===== config.mk =====
export PLATFORM = asap7
export DESIGN_NAME = laser500_uart_tx
export DESIGN_NICKNAME = d
export VERILOG_FILES = /design/src/rtl/laser500_uart_tx.sv
export SDC_FILE = /design/constraint.sdc
export NUM_CORES = 1
export LEC_CHECK = 0
export BUFFER_PORTS_ARGS = -buffer_cell BUFx2_ASAP7_75t_R
export CAP_MARGIN = 20
export CORE_MARGIN = 1
export CORE_UTILIZATION = 65
export CORNER = TC
export DETAILED_ROUTE_END_ITERATION = 12
export GPL_ROUTABILITY_DRIVEN = 0
export PLACE_DENSITY_LB_ADDON = 0.3
export SLEW_MARGIN = 20
export SYNTH_ARGS = -nofsm -noshare
export SYNTH_HDL_FRONTEND = slang
export SYNTH_SLANG_ARGS = --single-unit

===== constraint.sdc =====
# times in ps, capacitances in fF
create_clock -name F14M -period 840 [get_ports F14M]
set_input_delay 252 -clock F14M [delete_from_list [all_inputs] [get_ports F14M]]
set_output_delay 252 -clock F14M [all_outputs]
set_load 0.5 [all_outputs]

===== src/rtl/laser500_uart_tx.sv =====
// Purpose : 8N1 serial transmitter for the Laser 500 core, fed from a byte FIFO, drives UART_TXD.
// Latency : byte accepted into an empty FIFO while idle (cts_n low) -> UART_TXD falls 2 edges later.
// Backpr. : tx_ready drops while the FIFO holds FIFO_DEPTH bytes; cts_n high holds frames at frame start.
//
// Ports:
//   F14M        system clock, all logic on its rising edge
//   reset_n     asynchronous active-low reset (flushes FIFO, aborts frame, line high)
//   tx_data     byte to send, written when tx_valid && tx_ready
//   tx_valid    tx_data is valid this cycle
//   tx_ready    FIFO can accept a byte this cycle (registered)
//   cts_n       clear-to-send, active low, 2-flop synchronised, sampled only at frame start
//   UART_TXD    serial line, idles high (registered)
//   busy        a frame is on the line or the FIFO is non-empty (registered, aligned with UART_TXD)
//   fifo_count  bytes currently held in the FIFO
//
// Optional build macro: LASER500_UART_TX_PARITY_EN inserts an even-parity bit (8E1 framing).

module laser500_uart_tx #(
    parameter int CLK_HZ     = 14700000,
    parameter int BAUD       = 9600,
    parameter int FIFO_DEPTH = 16
) (
    input  logic                          F14M,
    input  logic                          reset_n,
    input  logic [7:0]                    tx_data,
    input  logic                          tx_valid,
    output logic                          tx_ready,
    input  logic                          cts_n,
    output logic                          UART_TXD,
    output logic                          busy,
    output logic [$clog2(FIFO_DEPTH):0]   fifo_count
);

    localparam int DIV = (CLK_HZ + BAUD / 2) / BAUD;
    localparam int CW  = (DIV > 1) ? $clog2(DIV) : 1;
    localparam int AW  = $clog2(FIFO_DEPTH);
    localparam int NW  = AW + 1;

    localparam logic [CW-1:0] CNT_RELOAD = CW'(DIV - 1);

`ifdef LASER500_UART_TX_PARITY_EN
    typedef enum logic [2:0] {IDLE, START, DATA, PARITY, STOP} state_t;
`else
    typedef enum logic [1:0] {IDLE, START, DATA, STOP} state_t;
`endif

    state_t         state_q, state_d;
    logic [CW-1:0]  cnt_q, cnt_d;
    logic [2:0]     idx_q, idx_d;
    logic [7:0]     shift_q, shift_d;
    logic           txd_q, txd_d;
    logic           busy_q, busy_d;
`ifdef LASER500_UART_TX_PARITY_EN
    logic           par_q, par_d;
`endif

    logic [7:0]     mem_q [FIFO_DEPTH];
    logic [AW-1:0]  wr_ptr_q, wr_ptr_d;
    logic [AW-1:0]  rd_ptr_q, rd_ptr_d;
    logic [NW-1:0]  count_q, count_d;
    logic           ready_q, ready_d;

    logic           cts_s1_q, cts_s2_q;

    logic           push, pop, can_start, bit_end;
    logic [7:0]     head;

    // ------------------------------------------------------------------
    // cts_n synchroniser; resets to "not clear" so nothing starts early
    // ------------------------------------------------------------------
    always_ff @(posedge F14M or negedge reset_n) begin
        if (!reset_n) begin
            cts_s1_q <= 1'b1;
            cts_s2_q <= 1'b1;
        end else begin
            cts_s1_q <= cts_n;
            cts_s2_q <= cts_s1_q;
        end
    end

    // ------------------------------------------------------------------
    // FIFO control. A write is gated by the registered ready, so a full
    // FIFO refuses the byte even when the FSM pops on the same edge.
    // ------------------------------------------------------------------
    assign push      = tx_valid && ready_q;
    assign head      = mem_q[rd_ptr_q];
    assign can_start = (count_q != '0) && !cts_s2_q;
    assign bit_end   = (cnt_q == '0);

    always_comb begin
        wr_ptr_d = push ? wr_ptr_q + AW'(1) : wr_ptr_q;
        rd_ptr_d = pop  ? rd_ptr_q + AW'(1) : rd_ptr_q;
        case ({push, pop})
            2'b10:   count_d = count_q + NW'(1);
            2'b01:   count_d = count_q - NW'(1);
            default: count_d = count_q;
        endcase
        ready_d = (count_d < NW'(FIFO_DEPTH));
    end

    always_ff @(posedge F14M) begin
        if (push) begin
            mem_q[wr_ptr_q] <= tx_data;
        end
    end

    always_ff @(posedge F14M or negedge reset_n) begin
        if (!reset_n) begin
            wr_ptr_q <= '0;
            rd_ptr_q <= '0;
            count_q  <= '0;
            ready_q  <= 1'b1;
        end else begin
            wr_ptr_q <= wr_ptr_d;
            rd_ptr_q <= rd_ptr_d;
            count_q  <= count_d;
            ready_q  <= ready_d;
        end
    end

    // ------------------------------------------------------------------
    // Frame FSM. The bit counter reloads to DIV-1 on entry to every bit
    // and the bit ends on the cycle it reads zero, giving DIV cycles.
    // ------------------------------------------------------------------
    always_comb begin
        state_d = state_q;
        cnt_d   = bit_end ? cnt_q : cnt_q - CW'(1);
        idx_d   = idx_q;
        shift_d = shift_q;
        pop     = 1'b0;
`ifdef LASER500_UART_TX_PARITY_EN
        par_d   = par_q;
`endif

        case (state_q)
            IDLE: begin
                if (can_start) begin
                    pop     = 1'b1;
                    shift_d = head;
`ifdef LASER500_UART_TX_PARITY_EN
                    par_d   = ^head;
`endif
                    cnt_d   = CNT_RELOAD;
                    state_d = START;
                end
            end
            START: begin
                if (bit_end) begin
                    idx_d   = 3'd0;
                    cnt_d   = CNT_RELOAD;
                    state_d = DATA;
                end
            end
            DATA: begin
                if (bit_end) begin
                    shift_d = {1'b0, shift_q[7:1]};
                    idx_d   = idx_q + 3'd1;
                    cnt_d   = CNT_RELOAD;
                    if (idx_q == 3'd7) begin
`ifdef LASER500_UART_TX_PARITY_EN
                        state_d = PARITY;
`else
                        state_d = STOP;
`endif
                    end
                end
            end
`ifdef LASER500_UART_TX_PARITY_EN
            PARITY: begin
                if (bit_end) begin
                    cnt_d   = CNT_RELOAD;
                    state_d = STOP;
                end
            end
`endif
            STOP: begin
                // Chain straight into the next start bit when allowed, no idle gap.
                if (bit_end) begin
                    if (can_start) begin
                        pop     = 1'b1;
                        shift_d = head;
`ifdef LASER500_UART_TX_PARITY_EN
                        par_d   = ^head;
`endif
                        cnt_d   = CNT_RELOAD;
                        state_d = START;
                    end else begin
                        state_d = IDLE;
                    end
                end
            end
            default: begin
                state_d = IDLE;
            end
        endcase
    end

    // Line and busy are registered from the current state so both move
    // together one edge behind the FSM.
    always_comb begin
        case (state_q)
            START:   txd_d = 1'b0;
            DATA:    txd_d = shift_q[0];
`ifdef LASER500_UART_TX_PARITY_EN
            PARITY:  txd_d = par_q;
`endif
            default: txd_d = 1'b1;
        endcase
        busy_d = (state_q != IDLE) || (count_q != '0);
    end

    always_ff @(posedge F14M or negedge reset_n) begin
        if (!reset_n) begin
            state_q <= IDLE;
            cnt_q   <= '0;
            idx_q   <= 3'd0;
            shift_q <= 8'h00;
            txd_q   <= 1'b1;
            busy_q  <= 1'b0;
`ifdef LASER500_UART_TX_PARITY_EN
            par_q   <= 1'b0;
`endif
        end else begin
            state_q <= state_d;
            cnt_q   <= cnt_d;
            idx_q   <= idx_d;
            shift_q <= shift_d;
            txd_q   <= txd_d;
            busy_q  <= busy_d;
`ifdef LASER500_UART_TX_PARITY_EN
            par_q   <= par_d;
`endif
        end
    end

    assign tx_ready   = ready_q;
    assign UART_TXD   = txd_q;
    assign busy       = busy_q;
    assign fifo_count = count_q;

endmodule

Word level (Yosys, flattened, before mapping)
Memories as Yosys holds them, arrays and structs flattened. Cells that the tools add are included.

Bits in registers: 42. Bits in latches: 0. Memory bits (writable): 128. Memory bits (read-only): 0. Bits of input ports: 12. Logic and storage cells: 71. Memories kept: 1.

Memories: mem_q (words 16, bits a word 8, read ports 1, clocked after memory_dff 0, write ports 1, RTL line 57) `logic [7:0] mem_q [FIFO_DEPTH];`.

$add $sub $neg: 6. Multipliers: 0. Div/mod/pow operators: 0. Order comparisons: 1. Equal/unequal tests: 11. Shift-type cells: 0. Muxes and demuxes: 26. Bitwise gates (word level): 0. Reduce and logical (&&, ||, !) cells: 14.

Operators with widths (count): $mux W11 (4); $pmux W11 S3 (1); $mux W8 (3); $pmux W8 S3 (1); $logic_not A11 Y1 (1); $sub A11 B1 Y11 const B (1); $mux W2 (5); $ne A2 B2 Y1 const B (5); $pmux W5 S2 (1); $add A4 B1 Y4 const B (2); $pmux W2 S4 (1); $eq A2 B2 Y1 const B (3); $mux W3 (2); $pmux W3 S2 (1); $reduce_and A3 Y1 (2); $add A5 B1 Y5 const B (1); $lt A5 B5 Y1 const B (1); $mux W1 (5); $reduce_and A5 Y1 (1); $reduce_bool A5 Y1 (1); $sub A5 B1 Y5 const B (1); $eq A2 B1 Y1 const B (2); $pmux W1 S2 (2); $reduce_bool A2 Y1 (2); 8 further kinds (9).

Longest topological paths before layout
Gate-level depths: netlist of run 1.

Depth in word-level cells: 8. Depth in mapped cells: 11. Mapped depth without buffers: 9.

Worst setup path before layout of run 1
No wires, ideal clock.

Path kind: input to register. Start: input port tx_valid. End: memory mem_q[15][6]. Library setup time: 18.0 ps. Data arrival time: 430.8 ps. Data required time: 822.0 ps. Setup slack: 391.3 ps. Stages on the path: 8. Path buffers: 3. Cell sequence: NAND2x2 > OR3x1 > BUFx6f > OR3x1 > BUFx6f > BUFx12f > NAND2x2 > OA21x2.

Word-level cells in the longest chain between the ends: 3.

RTL lines: start: declaration (RTL line 26) `input logic tx_valid,`; $logic_and A1 B1 Y1 (RTL line 85) `assign push = tx_valid && ready_q;`; $mux W1 (RTL line 102) `if (push) begin`; $mux W1 (not written as such) (RTL line 103) `mem_q[wr_ptr_q] <= tx_data;`; end: declaration (RTL line 57).

Every way passes these cells.

Final worst setup path of run 1
Start: register count_q[2], in the netlist fifo_count[2]. End: output port fifo_count[2].

RTL lines: start: declaration (RTL line 60) `logic [NW-1:0] count_q, count_d;`; start signal: assignment (RTL line 116) `count_q <= count_d;`; end: declaration (RTL line 31) `output logic [$clog2(FIFO_DEPTH):0] fifo_count`.

No word-level cell between the ends.

==> reports/metrics.json, run 1 <==
{
  "route": {
    "detailedRoute.firstIterationViolations": 254,
    "m4_wirelength_um": 224,
    "routed_wl_um": 2110,
    "postRouteAntennaNets": 0,
    "wirelength_m2_um": 754,
    "detail_route.wl_per_cell_um": 2.11,
    "first_pass_drt_iterations": 4,
    "detail_route.drc_violations": 0,
    "viasPerCell": 7.52,
    "detailroute.via_count": 7508,
    "route.m3.wl_um": 1100
  },
  "synthesis": {
    "yosys.cell_count.top_type": "DFFHQNx1_ASAP7_75t_R",
    "synth-adder-area-share": 0.00173,
    "syn_area_per_cell_um2": 0.137,
    "post_synth_and_or_nand_nor_area_fraction": 0.230,
    "netlist.top_cell.by_area": "DFFHQNx1_ASAP7_75t_R",
    "post_synth_main_area_contributors": "DFFHQNx1_ASAP7_75t_R 32%, DFFASRHQNx1_ASAP7_75t_R 13%, AO21x1_ASAP7_75t_R 9.2%, NAND2x1_ASAP7_75t_R 7.3%, OA21x2_ASAP7_75t_R 6.3%",
    "netlist_area_um2": 118,
    "synth_top_cell_area_share": 0.316,
    "post_synth_xor_area_fraction": 0.0247,
    "synth_cell_type_count": 45,
    "ys_seq_area_frac": 0.450,
    "synth_compound_gate_area_share": 0.230,
    "synthesis.instances": 865,
    "yosys_most_used_dff": "DFFHQNx1_ASAP7_75t_R",
    "asyncSetResetFlopFracSynth": 0.247,
    "yosys-top-cells-count": "128 x DFFHQNx1_ASAP7_75t_R, 125 x AO21x1_ASAP7_75t_R, 99 x NAND2x1_ASAP7_75t_R",
    "combinational_family_with_the_most_area_after_synthesis": "compound AO/OA/AOI/OAI gates",
    "synth-seq-cells": 170,
    "synth_warnings": 1
  },
  "setup_path": {
    "critPathMaxFanout": 5,
    "critPathLaunchType": "flip-flop",
    "path_buf_inv": 2,
    "crit_type": "reg2out",
    "cell_chain_critical_path": "INVx1 -> BUFx2",
    "worst_ep_required_time_ps": 588,
    "worst_ep_arrival_time_ps": 219,
    "slowest_stage": "DFFASRHQNx1_ASAP7_75t_R",
    "max_stage_delay_ps": 81,
    "category_of_the_worst_setup_path_capture_point": "output port",
    "cpLargestDelayFamily": "flip-flops"
  },
  "power_and_ir_drop": {
    "power_leakage_nw": 124,
    "power.density_mw_per_mm2": 3940,
    "vdd.ir_drop.worst_mv": 1.71
  },
  "sta": {
    "report.final.hold_viol_count": 0,
    "finalSetupViolCount": 0,
    "unrepaired_setup_endpoints_after_global_routing": "no",
    "min_period_ps": 471,
    "timing.final.max_slew_violations": 0,
    "final_critical_path_setup_slack_ps": 369,
    "worst_slew_pin_slew_ps": 190,
    "post_route_skew_ps": 7.62,
    "final_cycle_utilization_of_the_critical_path": 0.560,
    "fin_setup_tns_ps": 0,
    "slew_headroom": 0.407,
    "fin_hold_ws_ps": 42.6,
    "max_freq_mhz": 2130
  },
  "clock_network": {
    "cts_tree": "done",
    "cts-resized-gates": 0,
    "post_cts_hold_buffer_count": 0,
    "cts-root-to-sink-buffers": 2,
    "root_buffer": "BUFx4_ASAP7_75t_R",
    "htree_num_levels": 4,
    "path_clk_slew_ps": 17,
    "cts_num_sinks": 170,
    "post-cts-setup-buffers": 0,
    "clk-insertion-delay-late_ps": 87,
    "number_of_buffers_created_by_cts": 17
  },
  "placed_design": {
    "placed_cell_area_um2": 119,
    "portBuffers": 19,
    "detailed_place_hpwl_um": 1410,
    "detailedPlace.worstSlack_ps": 317
  },
  "floorplanning": {
    "design.die.area_um2": 240,
    "dieWidth_um": 15.5,
    "initial_utilization": 0.665,
    "num_rows": 49,
    "core_area_um2": 178,
    "design.portCount": 20,
    "die_h_um": 15.5
  },
  "finish": {
    "layout-drive-gt1-share": 0.275,
    "insertedDiodeCount": 0,
    "area.growth.synth_to_final_pct": 7.12,
    "fin_nets": 901,
    "post-route-cell-area_um2": 127,
    "fillerInstances": 822
  },
  "run_status": {
    "outcome": "complete, no violations"
  },
  "global_route": {
    "grt_pass1_wl_um": 3380,
    "grt_start_max_net_pins": 83,
    "globalRouteOverflowTotal": 0,
    "gr-usage-all-layers": 0.108,
    "number_of_global_route_vias_before_repair": 6848
  },
  "flow_run": {
    "cap_viol_max_count": 0
  },
  "min_path": {
    "hold_path.class": "reg2reg"
  }
}
## through the flow
step	power, W	std cells	utilization
floorplan	0.000239	906	-
global placement	0.000243	967	0.671
detailed placement	0.000243	967	0.671
CTS	0.000501	999	0.712
global route	0.000508	999	0.712
finish	0.000499	999	0.712
## sequential cells by signal, indices dropped and copies added (netlist names)
| register | count |
|---|---|
| UART_TXD | 1 |
| busy | 1 |
| cnt_q | 11 |
| cts_s1_q | 1 |
| cts_s2_q | 1 |
| fifo_count | 5 |
| idx_q | 3 |
| mem_q | 128 |
| rd_ptr_q | 4 |
| shift_q | 8 |
| state_q | 2 |
| tx_ready | 1 |
| wr_ptr_q | 4 |
## final cells by class
cell class / count / area [um2] / share of cell area
well taps: 98 / 2.86 / 0.0226
tie cells: 42 / 1.84 / 0.0145
inverters: 52 / 2.36 / 0.0187
multi-input cells: 585 / 57.5 / 0.454
clock inverters: 6 / 0.787 / 0.00622
flip-flops and latches: 170 / 53.2 / 0.420
repair buffers: 20 / 1.53 / 0.0121
clock buffers: 26 / 6.47 / 0.0511
## where the power goes
part	leakage, nW	total (W)	switching (W)	internal (W)
logic	78.7	0.0000101	0.00000728	0.00000271
clock network	10.7	0.000263	0.0000942	0.000169
registers	34.9	0.000226	0.00000113	0.000225
## routing by layer
metal  track usage  part of all wire  vias to the layer above
M1               -                 -                     2922
M2           0.251              0.36                     4119
M3           0.227              0.52                      436
M4          0.0256              0.11                       31
M5          0.0218             0.013                        0
M6               0                 0                        0
M7               0                 0                        -
## path summary, 6_finish.rpt
path,from,slack [ps],cells after the start,endpoint
max,fifo_count[2],369,2,fifo_count[2]
min,cts_s1_q,43,1,cts_s2_q
max reg2reg,rd_ptr_q[0],400,7,shift_q[2]
min reg2reg,cts_s1_q,43,1,cts_s2_q
max in group asynchronous,reset_n,551,1,tx_ready
min in group asynchronous,reset_n,199,1,cnt_q[2]
## placed cells by master, fill, tap and decap left out, types with 2 or more instances in the layout
cell	synthesis	layout
AOI211x1_ASAP7_75t_R	2	2
OAI21x1_ASAP7_75t_R	4	4
OA211x2_ASAP7_75t_R	25	25
NOR2x1_ASAP7_75t_R	70	70
INVx3_ASAP7_75t_R	1	3
BUFx2_ASAP7_75t_R	39	20
XNOR2x2_ASAP7_75t_R	11	11
TIEHIx1_ASAP7_75t_R	1	42
XNOR2x1_ASAP7_75t_R	2	2
AND2x2_ASAP7_75t_R	56	56
OR5x1_ASAP7_75t_R	5	5
OR4x1_ASAP7_75t_R	6	6
OA21x2_ASAP7_75t_R	73	73
AO21x1_ASAP7_75t_R	125	125
NAND2x2_ASAP7_75t_R	2	2
BUFx24_ASAP7_75t_R	0	6
AND5x1_ASAP7_75t_R	4	4
DFFASRHQNx1_ASAP7_75t_R	42	42
NOR2x2_ASAP7_75t_R	3	3
AO22x1_ASAP7_75t_R	13	13
NAND2x1_ASAP7_75t_R	99	99
INVx1_ASAP7_75t_R	49	49
BUFx10_ASAP7_75t_R	0	18
AO33x2_ASAP7_75t_R	3	3
AND4x2_ASAP7_75t_R	3	3
AOI21x1_ASAP7_75t_R	10	10
OR2x2_ASAP7_75t_R	8	8
AND3x1_ASAP7_75t_R	20	20
AO32x1_ASAP7_75t_R	2	2
OR3x1_ASAP7_75t_R	16	16
INVx5_ASAP7_75t_R	0	2
AND4x1_ASAP7_75t_R	3	3
XOR2x2_ASAP7_75t_R	5	5
OAI22x1_ASAP7_75t_R	6	6
DFFHQNx1_ASAP7_75t_R	128	128
AO221x1_ASAP7_75t_R	3	3
## logic make-up (layout without fill, tap and decap cells)
kind of cell    after synthesis  in the layout
simple gates                298            298
other cells                   1             42
xor+xnor                     18             18
flops                       170            170
compound gates              268            268
fa+ha+maj                     1              1
buf+inv                     109            104
Power figures use the tool's default switching activity.
==> inputs of run 2 (changes only) <==
- CORE_UTILIZATION: 65 -> 62
- clock period: 840 -> 470 ps (I/O delays scaled with it)
==> run 2 against run 1 <==
Utilization is 3.3 points lower. Cell count increased by 0.40%. Clock skew is 0.33 ps higher. Worst setup slack worse by 290 ps. Highest routed layer unchanged. Non-clock buffer count rose by 2. Clock-buffer cell count decreased by 6. Sequential power rose by 78%. Final area decreased by 0.40%.
==> reports/metrics.json, run 2 (synthesis gave the netlist of run 1 again) <==
{
  "setup_path": {
    "worst_ep_arrival_time_ps": 460,
    "worst_ep_required_time_ps": 536,
    "category_of_the_worst_setup_path_capture_point": "flip-flop",
    "critPathLaunchType": "flip-flop",
    "critPathMaxFanout": 9,
    "crit_type": "reg2reg"
  },
  "power_and_ir_drop": {
    "power.sequential.fraction": 0.500,
    "power_switching_share": 0.251,
    "p_int_w": 0.000603,
    "share_comb_of_total_power": 0.023,
    "vdd.ir_drop.worst_mv": 3.37,
    "power.density_mw_per_mm2": 6390,
    "power.switching_w": 0.000203,
    "power_leakage_nw": 122,
    "clockPowerShare": 0.477
  },
  "sta": {
    "timing.final.max_slew_violations": 0,
    "fin_hold_ws_ps": 45.2,
    "finalSetupViolCount": 0,
    "max_freq_mhz": 2530,
    "final_cycle_utilization_of_the_critical_path": 0.840,
    "min_period_ps": 395,
    "final_critical_path_setup_slack_ps": 75.4,
    "report.final.hold_viol_count": 0,
    "fin_setup_tns_ps": 0,
    "post_route_skew_ps": 7.95,
    "unrepaired_setup_endpoints_after_global_routing": "no",
    "slew_headroom": 0.411,
    "worst_slew_pin_slew_ps": 189
  },
  "route": {
    "detailedRoute.firstIterationViolations": 150,
    "viasPerCell": 7.59,
    "detail_route.drc_violations": 0,
    "routed_wl_um": 2140,
    "detail_route.wl_per_cell_um": 2.14,
    "postRouteAntennaNets": 0,
    "first_pass_drt_iterations": 4,
    "detailroute.via_count": 7617
  },
  "floorplanning": {
    "design.portCount": 20,
    "initial_utilization": 0.636,
    "core_area_um2": 186,
    "num_rows": 50,
    "die_h_um": 15.8,
    "design.die.area_um2": 250,
    "dieWidth_um": 15.8
  },
  "finish": {
    "fillerInstances": 923,
    "largestRegisters": "mem_q: 128 flops, cnt_q: 11 flops, shift_q: 8 flops",
    "regMostFlops": "mem_q",
    "multi_input_comb_area_um2": 57.5,
    "largest_register_ff_count": 128,
    "fin_nets": 903,
    "area_of_all_sequential_standard_cells_um2": 53.2,
    "mostFrequentLayoutCell": "DFFHQNx1_ASAP7_75t_R",
    "layout-drive-gt1-share": 0.277,
    "mostFrequentLayoutCells": "128 x DFFHQNx1_ASAP7_75t_R, 125 x AO21x1_ASAP7_75t_R, 99 x NAND2x1_ASAP7_75t_R",
    "area.growth.synth_to_final_pct": 6.68,
    "post-route-cell-area_um2": 126,
    "insertedDiodeCount": 0
  },
  "run_status": {
    "outcome": "complete, no violations"
  },
  "clock_network": {
    "number_of_buffers_created_by_cts": 17,
    "cts_num_sinks": 170,
    "post_cts_hold_buffer_count": 0,
    "path_clk_slew_ps": 18,
    "cts-root-to-sink-buffers": 2,
    "cts-resized-gates": 0,
    "post-cts-setup-buffers": 0,
    "cts_tree": "done",
    "clk-insertion-delay-late_ps": 87,
    "htree_num_levels": 4,
    "root_buffer": "BUFx4_ASAP7_75t_R"
  },
  "placed_design": {
    "detailedPlace.worstSlack_ps": 91.7,
    "portBuffers": 19,
    "detailed_place_hpwl_um": 1430,
    "placed_cell_area_um2": 120
  },
  "global_route": {
    "globalRouteOverflowTotal": 0,
    "grt_start_max_net_pins": 82,
    "grt_pass1_wl_um": 3460,
    "gr-usage-all-layers": 0.108,
    "number_of_global_route_vias_before_repair": 6967
  },
  "min_path": {
    "hold_path.class": "reg2reg"
  },
  "flow_run": {
    "cap_viol_max_count": 0
  }
}
run 2: changes by cell type in the layout (fill, tap and decap cells not counted):
cell / change
CKINVDCx8_ASAP7_75t_R: +1
INVx8_ASAP7_75t_R: +1
BUFx3_ASAP7_75t_R: +2
BUFx2_ASAP7_75t_R: -1
BUFx4f_ASAP7_75t_R: +2
INVx6_ASAP7_75t_R: +2
BUFx10_ASAP7_75t_R: -2
INVx3_ASAP7_75t_R: -2
BUFx24_ASAP7_75t_R: -5
CKINVDCx6p67_ASAP7_75t_R: +3
INVx4_ASAP7_75t_R: +1
run 2: final timing paths:
path	to	from	slack [ps]	cells past startpoint
setup / recovery	tx_ready	cnt_q[0]	75	9
hold / removal	cts_s2_q	cts_s1_q	45	1
setup reg to reg	tx_ready	cnt_q[0]	75	9
hold reg to reg	cts_s2_q	cts_s1_q	45	1
max in group asynchronous	shift_q[1]	reset_n	305	2
min in group asynchronous	cnt_q[2]	reset_n	73	1
run 2: metrics by stage:
step                std cells   util  total power [W]
floorplan                 906      -         0.000427
global placement          971  0.643         0.000434
detailed placement        971  0.643         0.000435
CTS                      1003  0.679         0.000808
global route             1003  0.679         0.000820
finish                   1003  0.679         0.000806
run 2: routing by layer:
layer / up-vias / global-route usage / routed length, um / part of all wire
M7: - / 0 / 0 / 0
M6: 0 / 0 / 0 / 0
M5: 0 / 0.0167 / 28 / 0.013
M4: 41 / 0.0251 / 198 / 0.092
M3: 437 / 0.232 / 1110 / 0.52
M2: 4213 / 0.247 / 806 / 0.38
M1: 2926 / - / - / -
run 2: power groups by stage:
| stage | clock (W) | sequential [W] | combinational (W) |
|---|---|---|---|
| CTS | 0.000387 | 0.000403 | 0.0000182 |
| global placement | 0 | 0.000416 | 0.0000177 |
| detailed placement | 0 | 0.000416 | 0.0000181 |
| floorplan | 0 | 0.000416 | 0.0000110 |
| global route | 0.000398 | 0.000402 | 0.0000196 |
| finish | 0.000384 | 0.000403 | 0.0000183 |
run 2: cell type report:
cell class                 count  share of cell area
sequential                   170               0.422
clock buffer                  20              0.0320
clock inverter                12              0.0197
inverter                      52              0.0187
tap                          100              0.0231
timing repair buffer          22              0.0135
multi-input combinational    585               0.456
tie                           42              0.0146
run 2: critical path: stages, from the launching register on:
cell	delay [ps]
DFFASRHQNx1_ASAP7_75t_R	78
AND4x2_ASAP7_75t_R	50
AND4x1_ASAP7_75t_R	41
OA21x2_ASAP7_75t_R	41
NAND2x1_ASAP7_75t_R	19
FAx1_ASAP7_75t_R	39
INVx1_ASAP7_75t_R	24
AND4x2_ASAP7_75t_R	24
AO21x1_ASAP7_75t_R	25
XNOR2x2_ASAP7_75t_R	31
==> inputs of run 3 (changes only) <==
- ABC_AREA: default -> 1
- CORE_UTILIZATION: 62 -> 56
- clock period: 470 -> 320 ps (I/O delays scaled with it)
==> run 3 against run 2 <==
The run now ends with setup timing unresolved. Sequential power up 47%. First-iteration DRC count up 28%. Final area up 4.6%. Total power up 45%. Worst setup slack worse by 86 ps. Synthesized cell count up 2.7%. Highest routed layer unchanged. Routed wire length up 1.6%. Critical endpoint unchanged. Clock skew down 1.9 ps. Register-to-register slack worse by 86 ps. Largest power group unchanged. Sequential share of layout area down 1.8 points. Flip-flop and latch count unchanged.
==> reports/metrics.json, run 3 <==
{
  "run_status": {
    "outcome": "finished, violations left",
    "violations": "setup timing"
  },
  "clock_network": {
    "clk-insertion-delay-late_ps": 86,
    "root_buffer": "BUFx4_ASAP7_75t_R",
    "cts_num_sinks": 170,
    "post_cts_hold_buffer_count": 0,
    "number_of_buffers_created_by_cts": 17,
    "cts_tree": "done",
    "htree_num_levels": 4,
    "path_clk_slew_ps": 16,
    "cts-root-to-sink-buffers": 2
  },
  "placed_design": {
    "portBuffers": 19,
    "place.detailed.instances": 1048,
    "detailed_place_hpwl_um": 1440,
    "detailedPlace.worstSlack_ps": -9.91
  },
  "floorplanning": {
    "num_rows": 53,
    "initial_utilization": 0.571,
    "design.portCount": 20,
    "core_area_um2": 207,
    "die_h_um": 16.5,
    "design.die.area_um2": 273,
    "dieWidth_um": 16.5
  },
  "sta": {
    "slew_headroom": 0.564,
    "report.final.hold_viol_count": 0,
    "post_route_skew_ps": 6.09,
    "final_cycle_utilization_of_the_critical_path": 1.03,
    "worst_slew_pin_slew_ps": 139,
    "fin_setup_tns_ps": -20.2,
    "finalSetupViolCount": 2,
    "timing.final.max_slew_violations": 0,
    "final_critical_path_setup_slack_ps": -10.2,
    "unrepaired_setup_endpoints_after_global_routing": "yes",
    "max_freq_mhz": 3030,
    "min_period_ps": 330
  },
  "finish": {
    "fin_nets": 983,
    "fillerInstances": 1006,
    "area.growth.synth_to_final_pct": 11.6,
    "layout-drive-gt1-share": 0.175,
    "insertedDiodeCount": 0,
    "regMostFlops": "mem_q",
    "final_cell_count_no_fill": 1089,
    "mostFrequentLayoutCells": "219 x AO21x1_ASAP7_75t_R, 148 x NOR2x1_ASAP7_75t_R, 128 x DFFHQNx1_ASAP7_75t_R",
    "mostFrequentLayoutCell": "AO21x1_ASAP7_75t_R",
    "largest_register_ff_count": 128,
    "largestRegisters": "mem_q: 128 flops, cnt_q: 11 flops, shift_q: 8 flops",
    "finalCoreUtilization": 0.637
  },
  "synthesis": {
    "netlist.top_cell.by_area": "DFFHQNx1_ASAP7_75t_R",
    "ys_seq_area_frac": 0.450,
    "synth_top_cell_area_share": 0.316,
    "yosys_most_used_dff": "DFFHQNx1_ASAP7_75t_R",
    "asyncSetResetFlopFracSynth": 0.247,
    "yosys.cell_count.top_type": "AO21x1_ASAP7_75t_R",
    "synth_warnings": 1,
    "synth_cell_type_count": 32,
    "synthesis.instances": 888,
    "yosys-top-cells-count": "219 x AO21x1_ASAP7_75t_R, 148 x NOR2x1_ASAP7_75t_R, 128 x DFFHQNx1_ASAP7_75t_R",
    "post_synth_main_area_contributors": "DFFHQNx1_ASAP7_75t_R 32%, AO21x1_ASAP7_75t_R 16%, DFFASRHQNx1_ASAP7_75t_R 13%, NOR2x1_ASAP7_75t_R 11%, BUFx2_ASAP7_75t_R 3.3%",
    "syn_area_per_cell_um2": 0.133,
    "synth-seq-cells": 170,
    "netlist_area_um2": 118
  },
  "setup_path": {
    "crit_type": "reg2reg",
    "critPathLaunchType": "flip-flop",
    "critPathMaxFanout": 3,
    "timing.rr.end": "tx_ready",
    "path_buf_inv": 3,
    "r2r_setup_slack_ps": -10,
    "reg2regPathDepth": 12,
    "cell_chain_critical_path": "INVx2 -> NAND2x2 -> NAND2x2 -> NOR2x2 -> NAND3x2 -> FAx1 -> INVx1 -> NOR2x1 -> INVx1 -> OAI21x1 -> NAND2x1 -> XOR2x2",
    "category_of_the_worst_setup_path_capture_point": "flip-flop",
    "max_stage_delay_ps": 76,
    "worst_ep_required_time_ps": 385,
    "rr_startpoint": "state_q[0]",
    "worst_ep_arrival_time_ps": 395,
    "cpLargestDelayFamily": "simple AND/OR/NAND/NOR gates",
    "slowest_stage": "DFFASRHQNx1_ASAP7_75t_R",
    "critPathLaunch": "state_q[0]"
  },
  "route": {
    "detail_route.drc_violations": 0,
    "detailroute.via_count": 7804,
    "detailedRoute.firstIterationViolations": 192,
    "routed_wl_um": 2180,
    "first_pass_drt_iterations": 4,
    "detail_route.wl_per_cell_um": 2.00,
    "viasPerCell": 7.17,
    "postRouteAntennaNets": 0
  },
  "global_route": {
    "grt_start_max_net_pins": 29,
    "gr-usage-all-layers": 0.101,
    "grt_pass1_wl_um": 3460,
    "globalRouteOverflowTotal": 0,
    "number_of_global_route_vias_before_repair": 7005
  },
  "power_and_ir_drop": {
    "power.density_mw_per_mm2": 8830,
    "power_leakage_nw": 132,
    "power.total_w": 0.00116,
    "vdd.ir_drop.worst_mv": 4.27
  },
  "min_path": {
    "hold_path.class": "in2reg",
    "hold_path_startpoint": "cts_n",
    "timing.hold.worst_path_depth": 1,
    "whs_endpoint": "cts_s1_q"
  },
  "flow_run": {
    "cap_viol_max_count": 0
  }
}
-- run 3: worst max-delay path by stage --
| stage | to | cells after the start |
|---|---|---|
| after floorplan | fifo_count[4] | 12 |
| after global placement | tx_ready | 11 |
| after detailed placement | fifo_count[4] | 11 |
| after CTS | tx_ready | 12 |
| after global routing | fifo_count[4] | 12 |
| final | tx_ready | 12 |
-- run 3: cell type report --
class                   instances  area [um2]  share of cell area
clock inverters                 7       0.656             0.00497
flip-flops and latches        170        53.2               0.404
inverters                      77        3.44              0.0261
repair buffers                 89        8.62              0.0653
clock buffers                  25        4.58              0.0347
well taps                     106        3.09              0.0234
multi-input cells             573        56.4               0.428
tie cells                      42        1.84              0.0139
-- run 3: routing by layer --
| metal | wire (um) | GRT usage |
|---|---|---|
| M2 | 893 | 0.253 |
| M3 | 1060 | 0.199 |
| M4 | 199 | 0.0230 |
| M5 | 24 | 0.0161 |
| M6 | 0 | 0 |
| M7 | 0 | 0 |
-- run 3: cells by family after synthesis --
logic type	synth area share
other	0.000370
buffers and inverters	0.0723
xor gates and xnor gates	0.0205
adders and majority gates	0.00173
DFF	0.450
and+or+nand+nor	0.194
AOI/OAI and AO/OA	0.260
-- run 3: through the flow --
step / area [um2] / hold slack (ps)
6_report: 132 / 12.3
5_1_grt: 132 / 7.60
4_1_cts: 132 / 10.9
3_5_place_dp: 126 / 48.3
3_3_place_gp: 126 / 48.4
2_1_floorplan: 120 / 46.6
-- run 3: timing repair --
| item | in CTS | in global routing |
|---|---|---|
| resized for setup | 1 | 0 |
| setup endpoints to repair | 2 | 2 |
| pin swaps | 1 | 3 |
| setup buffers | 5 | 4 |
-- run 3: power by group --
part / switching (W) / internal (W) / total, W
Sequential: 0.00000246 / 0.000589 / 0.000592
Clock: 0.000241 / 0.000300 / 0.000541
Combinational: 0.0000211 / 0.0000100 / 0.0000313
